`src/rtl/io_bus_initiator_if.sv`:
```
// KabIO initiator port bundle: CPU request/response, IO register bus and EIC interrupt handshake.
// The master modport is the initiator's view; slave is the environment (CPU, bus fabric, EIC).
interface io_bus_initiator_if #(
  parameter int INT_ID_W = 3
);
  logic                Req_Valid;
  logic                Req_Ready;
  logic                Req_Write;
  logic [29:0]         Req_Address;
  logic [31:0]         Req_WrData;
  logic                Resp_Valid;
  logic [31:0]         Resp_RdData;
  logic [29:0]         Sys_Address;
  logic                Sys_WrEn;
  logic                Sys_RdEn;
  logic [31:0]         Sys_WrData;
  logic [31:0]         Sys_RdData;
  logic                EIC_IntReq;
  logic [INT_ID_W-1:0] EIC_IntId;
  logic                EIC_IntAck;
  logic                Cpu_IntPending;
  logic [INT_ID_W-1:0] Cpu_IntId;
  logic                Cpu_IntTake;

  modport master (
    input  Req_Valid, Req_Write, Req_Address, Req_WrData, Sys_RdData,
    input  EIC_IntReq, EIC_IntId, Cpu_IntTake,
    output Req_Ready, Resp_Valid, Resp_RdData, Sys_Address, Sys_WrEn, Sys_RdEn, Sys_WrData,
    output EIC_IntAck, Cpu_IntPending, Cpu_IntId
  );

  modport slave (
    output Req_Valid, Req_Write, Req_Address, Req_WrData, Sys_RdData,
    output EIC_IntReq, EIC_IntId, Cpu_IntTake,
    input  Req_Ready, Resp_Valid, Resp_RdData, Sys_Address, Sys_WrEn, Sys_RdEn, Sys_WrData,
    input  EIC_IntAck, Cpu_IntPending, Cpu_IntId
  );
endinterface

```
`src/rtl/io_bus_initiator.sv`:
```
// Processor-side KabIO register-bus master (one transaction in flight, fixed read latency)
// plus the EIC interrupt acknowledge path with a post-ack holdoff window.
module io_bus_initiator #(
  parameter int RD_LATENCY  = 1,
  parameter int ACK_HOLDOFF = 2,
  parameter int INT_ID_W    = 3
) (
  input  logic          Sys_Clock,
  input  logic          Sys_Reset,
  io_bus_initiator_if.master bus
);

  localparam int ADDR_W = 30;
  localparam int DATA_W = 32;
  localparam int CNT_W  = 2;
  localparam int HOLD_W = 3;

  typedef enum logic [2:0] {
    IDLE,
    WRITE,
    READ,
    WAIT,
    RESP
  } state_t;

  state_t              state, state_nxt;
  logic [CNT_W-1:0]    wait_cnt, wait_nxt;
  logic [ADDR_W-1:0]   address, address_nxt;
  logic [DATA_W-1:0]   wr_data, wr_data_nxt;
  logic [DATA_W-1:0]   rd_data, rd_data_nxt;
  logic                wr_en, wr_en_nxt;
  logic                rd_en, rd_en_nxt;
  logic                resp_valid, resp_valid_nxt;

  logic [HOLD_W-1:0]   holdoff, holdoff_nxt;
  logic [INT_ID_W-1:0] int_id, int_id_nxt;
  logic                int_ack, int_ack_nxt;
  logic                hold_clear;
  logic                take;

  function automatic logic [HOLD_W-1:0] sat_dec(input logic [HOLD_W-1:0] v);
    return (v == '0) ? '0 : v - 1'b1;
  endfunction

  assign hold_clear = (holdoff == '0);
  assign take       = bus.Cpu_IntTake & bus.Cpu_IntPending;

  // Bus sequencing: wait_cnt is preloaded so the last WAIT cycle is the RdData sample cycle.
  always_comb begin
    state_nxt      = state;
    wait_nxt       = wait_cnt;
    address_nxt    = address;
    wr_data_nxt    = wr_data;
    rd_data_nxt    = rd_data;
    wr_en_nxt      = 1'b0;
    rd_en_nxt      = 1'b0;
    resp_valid_nxt = 1'b0;
    case (state)
      IDLE: begin
        if (bus.Req_Valid) begin
          address_nxt = bus.Req_Address;
          if (bus.Req_Write) begin
            wr_data_nxt = bus.Req_WrData;
            wr_en_nxt   = 1'b1;
            state_nxt   = WRITE;
          end else begin
            rd_en_nxt = 1'b1;
            state_nxt = READ;
          end
        end
      end
      WRITE: state_nxt = IDLE;
      READ: begin
        wait_nxt  = CNT_W'(RD_LATENCY - 1);
        state_nxt = WAIT;
      end
      WAIT: begin
        if (wait_cnt == '0) begin
          rd_data_nxt    = bus.Sys_RdData;
          resp_valid_nxt = 1'b1;
          state_nxt      = RESP;
        end else begin
          wait_nxt = wait_cnt - 1'b1;
        end
      end
      RESP:    state_nxt = IDLE;
      default: state_nxt = IDLE;
    endcase
  end

  // Interrupt path runs independently of the bus state machine.
  always_comb begin
    int_ack_nxt = take;
    holdoff_nxt = take ? HOLD_W'(ACK_HOLDOFF) : sat_dec(holdoff);
    int_id_nxt  = hold_clear ? bus.EIC_IntId : int_id;
  end

  always_ff @(posedge Sys_Clock) begin
    if (Sys_Reset) begin
      state      <= IDLE;
      wait_cnt   <= '0;
      address    <= '0;
      wr_data    <= '0;
      rd_data    <= '0;
      wr_en      <= 1'b0;
      rd_en      <= 1'b0;
      resp_valid <= 1'b0;
      holdoff    <= '0;
      int_id     <= '0;
      int_ack    <= 1'b0;
    end else begin
      state      <= state_nxt;
      wait_cnt   <= wait_nxt;
      address    <= address_nxt;
      wr_data    <= wr_data_nxt;
      rd_data    <= rd_data_nxt;
      wr_en      <= wr_en_nxt;
      rd_en      <= rd_en_nxt;
      resp_valid <= resp_valid_nxt;
      holdoff    <= holdoff_nxt;
      int_id     <= int_id_nxt;
      int_ack    <= int_ack_nxt;
    end
  end

  assign bus.Req_Ready      = (state == IDLE);
  assign bus.Resp_Valid     = resp_valid;
  assign bus.Resp_RdData    = rd_data;
  assign bus.Sys_Address    = address;
  assign bus.Sys_WrEn       = wr_en;
  assign bus.Sys_RdEn       = rd_en;
  assign bus.Sys_WrData     = wr_data;
  assign bus.EIC_IntAck     = int_ack;
  assign bus.Cpu_IntPending = bus.EIC_IntReq & hold_clear;
  assign bus.Cpu_IntId      = int_id;

endmodule

```
`src/flat_wrapper.sv`:
```
// flat-port wrapper written by rule: the top's interface ports become plain ports
module io_bus_initiator_flat 
#(
  parameter int RD_LATENCY  = 1,
  parameter int ACK_HOLDOFF = 2,
  parameter int INT_ID_W    = 3
)
  (Sys_Clock, Sys_Reset, bus_Req_Valid, bus_Req_Write, bus_Req_Address, bus_Req_WrData, bus_Sys_RdData, bus_EIC_IntReq, bus_EIC_IntId, bus_Cpu_IntTake, bus_Req_Ready, bus_Resp_Valid, bus_Resp_RdData, bus_Sys_Address, bus_Sys_WrEn, bus_Sys_RdEn, bus_Sys_WrData, bus_EIC_IntAck, bus_Cpu_IntPending, bus_Cpu_IntId);
  io_bus_initiator_if #(.INT_ID_W(INT_ID_W)) bus_i ();
  input  logic Sys_Clock;
  input  logic Sys_Reset;
  input wire logic [$bits(bus_i.Req_Valid)-1:0] bus_Req_Valid;
  input wire logic [$bits(bus_i.Req_Write)-1:0] bus_Req_Write;
  input wire logic [$bits(bus_i.Req_Address)-1:0] bus_Req_Address;
  input wire logic [$bits(bus_i.Req_WrData)-1:0] bus_Req_WrData;
  input wire logic [$bits(bus_i.Sys_RdData)-1:0] bus_Sys_RdData;
  input wire logic [$bits(bus_i.EIC_IntReq)-1:0] bus_EIC_IntReq;
  input wire logic [$bits(bus_i.EIC_IntId)-1:0] bus_EIC_IntId;
  input wire logic [$bits(bus_i.Cpu_IntTake)-1:0] bus_Cpu_IntTake;
  output wire logic [$bits(bus_i.Req_Ready)-1:0] bus_Req_Ready;
  output wire logic [$bits(bus_i.Resp_Valid)-1:0] bus_Resp_Valid;
  output wire logic [$bits(bus_i.Resp_RdData)-1:0] bus_Resp_RdData;
  output wire logic [$bits(bus_i.Sys_Address)-1:0] bus_Sys_Address;
  output wire logic [$bits(bus_i.Sys_WrEn)-1:0] bus_Sys_WrEn;
  output wire logic [$bits(bus_i.Sys_RdEn)-1:0] bus_Sys_RdEn;
  output wire logic [$bits(bus_i.Sys_WrData)-1:0] bus_Sys_WrData;
  output wire logic [$bits(bus_i.EIC_IntAck)-1:0] bus_EIC_IntAck;
  output wire logic [$bits(bus_i.Cpu_IntPending)-1:0] bus_Cpu_IntPending;
  output wire logic [$bits(bus_i.Cpu_IntId)-1:0] bus_Cpu_IntId;
  assign bus_i.Req_Valid = bus_Req_Valid;
  assign bus_i.Req_Write = bus_Req_Write;
  assign bus_i.Req_Address = bus_Req_Address;
  assign bus_i.Req_WrData = bus_Req_WrData;
  assign bus_i.Sys_RdData = bus_Sys_RdData;
  assign bus_i.EIC_IntReq = bus_EIC_IntReq;
  assign bus_i.EIC_IntId = bus_EIC_IntId;
  assign bus_i.Cpu_IntTake = bus_Cpu_IntTake;
  assign bus_Req_Ready = bus_i.Req_Ready;
  assign bus_Resp_Valid = bus_i.Resp_Valid;
  assign bus_Resp_RdData = bus_i.Resp_RdData;
  assign bus_Sys_Address = bus_i.Sys_Address;
  assign bus_Sys_WrEn = bus_i.Sys_WrEn;
  assign bus_Sys_RdEn = bus_i.Sys_RdEn;
  assign bus_Sys_WrData = bus_i.Sys_WrData;
  assign bus_EIC_IntAck = bus_i.EIC_IntAck;
  assign bus_Cpu_IntPending = bus_i.Cpu_IntPending;
  assign bus_Cpu_IntId = bus_i.Cpu_IntId;
  io_bus_initiator #(.RD_LATENCY(RD_LATENCY), .ACK_HOLDOFF(ACK_HOLDOFF), .INT_ID_W(INT_ID_W)) u_core (.Sys_Clock(Sys_Clock), .Sys_Reset(Sys_Reset), .bus(bus_i));
endmodule
```
`config.mk`:
```
export PLATFORM = ihp-sg13g2
export DESIGN_NAME = io_bus_initiator_flat
export DESIGN_NICKNAME = d
export VERILOG_FILES = /design/src/rtl/io_bus_initiator_if.sv /design/src/rtl/io_bus_initiator.sv /design/src/flat_wrapper.sv
export SDC_FILE = /design/constraint.sdc
export NUM_CORES = 1
export LEC_CHECK = 0
export ABC_AREA = 1
export BUFFER_PORTS_ARGS = -buffer_cell sg13g2_buf_2
export CAP_MARGIN = 20
export CELL_PAD_IN_SITES_DETAIL_PLACEMENT = 0
export CELL_PAD_IN_SITES_GLOBAL_PLACEMENT = 1
export CORE_AREA = 18 18 176 179
export CTS_BUF_LIST = sg13g2_buf_16
export DETAILED_ROUTE_END_ITERATION = 7
export DIE_AREA = 0 0 194 197
export PLACE_DENSITY_LB_ADDON = 0.1
export SLEW_MARGIN = 25
export SYNTH_ARGS = -nofsm -noshare
export SYNTH_HDL_FRONTEND = slang
export SYNTH_SLANG_ARGS = --single-unit
export TNS_END_PERCENT = 1
```
`constraint.sdc`:
```
create_clock -name Sys_Clock -period 1.2 [get_ports Sys_Clock]
set_clock_uncertainty 0.2 [all_clocks]
set_input_delay 0.18 -clock Sys_Clock [delete_from_list [all_inputs] [get_ports Sys_Clock]]
set_output_delay 0.18 -clock Sys_Clock [all_outputs]
set_load 0.01 [all_outputs]
```
Word level (Yosys, flattened, before mapping)
Index checks and enable logic that the tools add are counted.
Storage, ports and cells
  register bits after elaboration: 109
  input bits: 103
  output and inout bits: 103
  logic and storage cells: 47
Cells by class
  $add $sub $neg: 2
  equality and inequality tests: 5
  mux-type cells: 11
  bitwise operators: 5
  reduce and logical (&&, ||, !) cells: 12
Operator list (number)
  case mux 3 bit (3 select lines): 1
  two-way mux 2 bit: 4
  AND reduction 2 bit: 4
  == test 3 x 2 -> 1 bit (second input constant): 2
  logical NOT 3 bit: 2
  two-way mux 3 bit: 2
  OR reduction 3 bit: 2
  != test 2 bit (second input constant): 2
  case mux 2 bit (2 select lines): 1
  two-way mux 1 bit: 3
  inverter 1 bit: 3
  AND reduction 3 bit: 1
  subtractor 3 x 1 -> 3 bit (second input constant): 1
  bitwise AND 1 bit: 2
  logical NOT 2 bit: 1
  != test 2 x 1 -> 1 bit (second input constant): 1
  nonzero test 2 bit: 1
  OR reduction 2 bit: 1
  subtractor 2 x 1 -> 2 bit (second input constant): 1

Longest topological paths before layout
  depth after elaboration: 4
  gate-level depth with buffers: 8
  mapped depth without buffers: 6

Worst setup path before layout
No wires, ideal clock.
  path kind: reg-to-reg
  start point: reg u_core.state[2]
  end point: reg u_core.address[10], in the netlist u_core.bus.Sys_Address[10]
  setup time: 0.131 ns
  arrival time: 0.707 ns
  required time: 0.869 ns
  setup slack: 0.162 ns
  stages on the path, launching flop included: 7
  path buffers: 2
  period minus slack after synthesis: 1.038 ns
  path through: dfrbpq_1 nor3_2 buf_2 nand2_2 buf_4 nor2_1 nor3_2
Between the ends
  longest elaborated chain between the ends: 2
Ends and longest elaborated chain
  start: declaration: line io_bus_initiator.sv:26  | state_t state, state_nxt;
  start signal: assignment: line io_bus_initiator.sv:112  | state <= state_nxt;
  logical NOT 3 bit: line io_bus_initiator.sv:58  | case (state)
  AND reduction 2 bit (no line)
  end signal: assignment: line io_bus_initiator.sv:114  | address <= address_nxt;
  end: declaration: line io_bus_initiator.sv:28  | logic [ADDR_W-1:0] address, address_nxt;
No other way between the ends.
A chain may end at the register's enable or synchronous reset.

Final worst setup path
  start point: reg u_core.state[0]
  end point: out bus_Req_Ready
Between the ends
  longest elaborated chain between the ends: 1
Ends and longest elaborated chain
  logical NOT 3 bit: line io_bus_initiator.sv:126  | assign bus.Req_Ready = (state == IDLE);
  end: declaration: line flat_wrapper.sv:20  | output wire logic [$bits(bus_i.Req_Ready)-1:0] bus_Req_Ready;
No other way between the ends.

==> summary.md <==
| Metric | Value |
|---|---|
| Slew headroom | 0.8970 |
| Max-fanout violation count | 1 |
| Reg-to-reg startpoint | u_core.state[0]$_SDFFE_PP0P_ |
| Fin crit share | 0.9800 |
| Remaining DRCs | 0 |
| Post-synth top cells | nor2_1 (117), dfrbpq_1 (109), inv_1 (75), nand2_1 (66), nor3_1 (37) |
| R2R depth | 8 |
| Failing checks | max-fanout violations |
| Final setup TNS | 0 ns |
| # nets final | 1120 |
| GR Overflow Total | 0 |
| Power per Cell Area | 659.6 nW/um^2 |
| Peak VDD IR | 7.475 mV |
| Die area | 38220 um^2 |
| Post-synth cell types | 23 |
| Unrepaired setup endpoints after global routing | true |
| WL per Instance | 21.72 um |
| CTS buffer count | 17 |
| Die Width | 194 um |
| Syn avg cell area | 16.28 um^2 |
| Final instance area | 14500 um^2 |
| H-tree Lvls | 4 |
| Vias in the first global route | 5056 |
| Clock Sinks | 109 |
| 1st-iter DRT viols | 187 |
| CP arrival | 0.80 ns |
| Routed WL | 22110 um |
| Routing usage on Metal4 | 0.001366 |
| Status | finished, violations left |
| Max-cap violation count | 0 |
| Post-route minimum period | 1.176 ns |
| Initial Util | 0.3803 |
| #FFs+latches synth | 109 |
| Synth top area share | 0.5618 |
| Yosys warning total | 1 |
| Worst hold path class | in -> reg |
| CTS root buffer | buf_16 |
| Crit path to | bus_Req_Ready |
| DR vias | 4721 |
| Dpl cells | 924 |
| Area grow syn2layout | 52.53% |
| GRT Total Usage | 0.07679 |
| Pre-CTS setup slack | 0.02234 ns |
| Dominant cells by area after synthesis | dfrbpq_1 (56%), nor2_1 (8.9%), nor3_2 (5.3%) |
| Sequential share of the synthesized area | 0.5618 |
| CP Data Required Time | 0.82 ns |
| Critical path fanouts, max | 8 |
| Via/cell ratio | 4.638 |
| Metal2 GRT Util | 0.1971 |
| GRT busiest layer | Metal2 |
| Initial antenna violation count | 0 |
| Fin worst setup slack | 0.02401 ns |
| Cells after Synth | 584 |
| IO Pins | 206 |
| Critical Path Sink Type | output port |
| Gpl congestion | 0.5921 |
| Final cell count without fillers | 1018 |
| Initial DRT Pass Iterations | 4 |
| # port buffers | 205 |
| Leakage | 756.1 nW |
| Slew Viols, Final | 0 |
| HPWL after DPL | 17260 um |
| CP startpoint kind | flop |
| First-pass GRT wire length | 33600 um |
| Placeable Area | 25000 um^2 |
| Post-synth top flop | dfrbpq_1 |
| Skew-Pair Late Insertion Delay | 0.21 ns |
| Tightest Pin Transition | 0.2581 ns |
| Clk pin slew, worst setup/hold paths | 0.03 ns |
| CTS max path bufs | 2 |
| Layout cell share with drive strength beyond 1 | 0.3212 |
| Reg2Reg Setup Slack | 0.03 ns |
| Largest net degree at the start of global routing | 17 |
| CTS tree | done |
| DP Area | 12330 um^2 |
| Std-Cell Rows | 42 |
| Cell taking the most area after synthesis | dfrbpq_1 |
| Worst R2R End | u_core.bus.Sys_Address[7]$_SDFFE_PP0P_ |
| Setup CP Type | reg -> out |
| GR Util Metal3 | 0.1164 |
| Final hold violation count | 0 |
| Final setup viols | 0 |
| N_diodes | 0 |
| Synthesized cell area | 9506 um^2 |
| Post-route ant nets | 0 |
| Tap Cells | 0 |
| Crit. Startpoint | u_core.state[0]$_SDFFE_PP0P_ |
| Die height | 197 um |
| Most frequent cell after synthesis | nor2_1 |
| Maximum clock rate | 0.8504 GHz |
-- layout by cell type (no fill, tap or decap), drive strengths merged --
| master | count |
|---|---|
| nand4 | 33 |
| nor2b | 34 |
| tiehi | 109 |
| a21oi | 10 |
| nor2 | 136 |
| buf | 295 |
| nand3 | 1 |
| nand2 | 68 |
| o21ai | 3 |
| dfrbpq | 109 |
| inv | 81 |
| dlygate4sd3 | 69 |
| nand2b | 1 |
| nor3 | 68 |
| a22oi | 1 |
-- how the worst min path moves through the flow --
stage,start,to,slack (ns),cells past startpoint
3_5_place_dp,u_core.holdoff[0]$_SDFF_PP0_,u_core.holdoff[0]$_SDFF_PP0_,0.09,1
4_1_cts,bus_Req_WrData[7],u_core.bus.Sys_WrData[7]$_SDFFE_PP0P_,0.001,4
6_report,bus_Req_WrData[20],u_core.bus.Sys_WrData[20]$_SDFFE_PP0P_,0.02,4
2_1_floorplan,u_core.holdoff[0]$_SDFF_PP0_,u_core.holdoff[0]$_SDFF_PP0_,0.06,1
5_1_grt,bus_Req_WrData[24],u_core.bus.Sys_WrData[24]$_SDFFE_PP0P_,0.005,4
3_3_place_gp,u_core.bus.Cpu_IntId[0]$_SDFFE_PP0P_,u_core.bus.Cpu_IntId[0]$_SDFFE_PP0P_,0.08,2
-- logic make-up (layout without fill, tap and decap cells) --
kind of cell	after synthesis	after routing	synth area share
other	1	109	0.0007635
AOI/OAI and AO/OA	14	14	0.01355
DFF	109	109	0.5618
buffers and inverters	119	445	0.09907
and+or+nand+nor	341	341	0.3249
-- per-layer routing --
metal / wire length (um) / vias to the layer above
Metal1: - / 2666
Metal2: 12670 / 2017
Metal3: 9193 / 38
Metal4: 241 / 0
Metal5: 0 / -
-- power breakdown --
part / switching, mW / internal [mW]
sequential: 0.0823 / 5.22
combinational: 0.566 / 0.626
clock: 1.02 / 2.05
total: 1.66 / 7.90
-- registers in the layout, summed over array words and instances, names as in the netlist --
| signal | flops |
|---|---|
| u_core.bus.Resp_RdData | 32 |
| u_core.holdoff | 3 |
| u_core.wait_cnt | 2 |
| u_core.bus.Sys_RdEn | 1 |
| u_core.bus.EIC_IntAck | 1 |
| u_core.bus.Resp_Valid | 1 |
| u_core.bus.Sys_WrEn | 1 |
| u_core.bus.Sys_Address | 30 |
| u_core.bus.Cpu_IntId | 3 |
| u_core.bus.Sys_WrData | 32 |
| u_core.state | 3 |
-- layout make-up --
cell class              instances  area (um^2)
flip-flops and latches        109         5345
fillers                      1381        10500
clock inverters                 3        16.33
inverters                      78        444.5
clock buffers                  17        771.1
repair buffers                347         3877
tie cells                     109        791.1
multi-input cells             355         3253
-- critical path: stages (launching register included) --
cell and delay, ns:
dfrbpq_2 0.20, nor3_2 0.13, buf_8 0.11, buf_8 0.08
buf_8 0.07
-- per-stage QoR --
step                power [mW]  hold WS, ns    util
floorplan                5.867      0.06263       -
finish                   9.563      0.02257  0.5801
CTS                      9.610     0.001151  0.5728
global route             9.909     0.005124  0.5801
detailed placement       6.317      0.08705  0.4931
global placement         6.302      0.07603  0.4931
-- what timing repair did --
action	4_1_cts	5_1_grt
endpoints found under the setup margin	2	86
hold endpoints to repair	69	0
setup buffers	2	3
hold buffers	69	0
resized for setup	10	25
pin swaps	1	4
(Power assumes the default switching activity.)
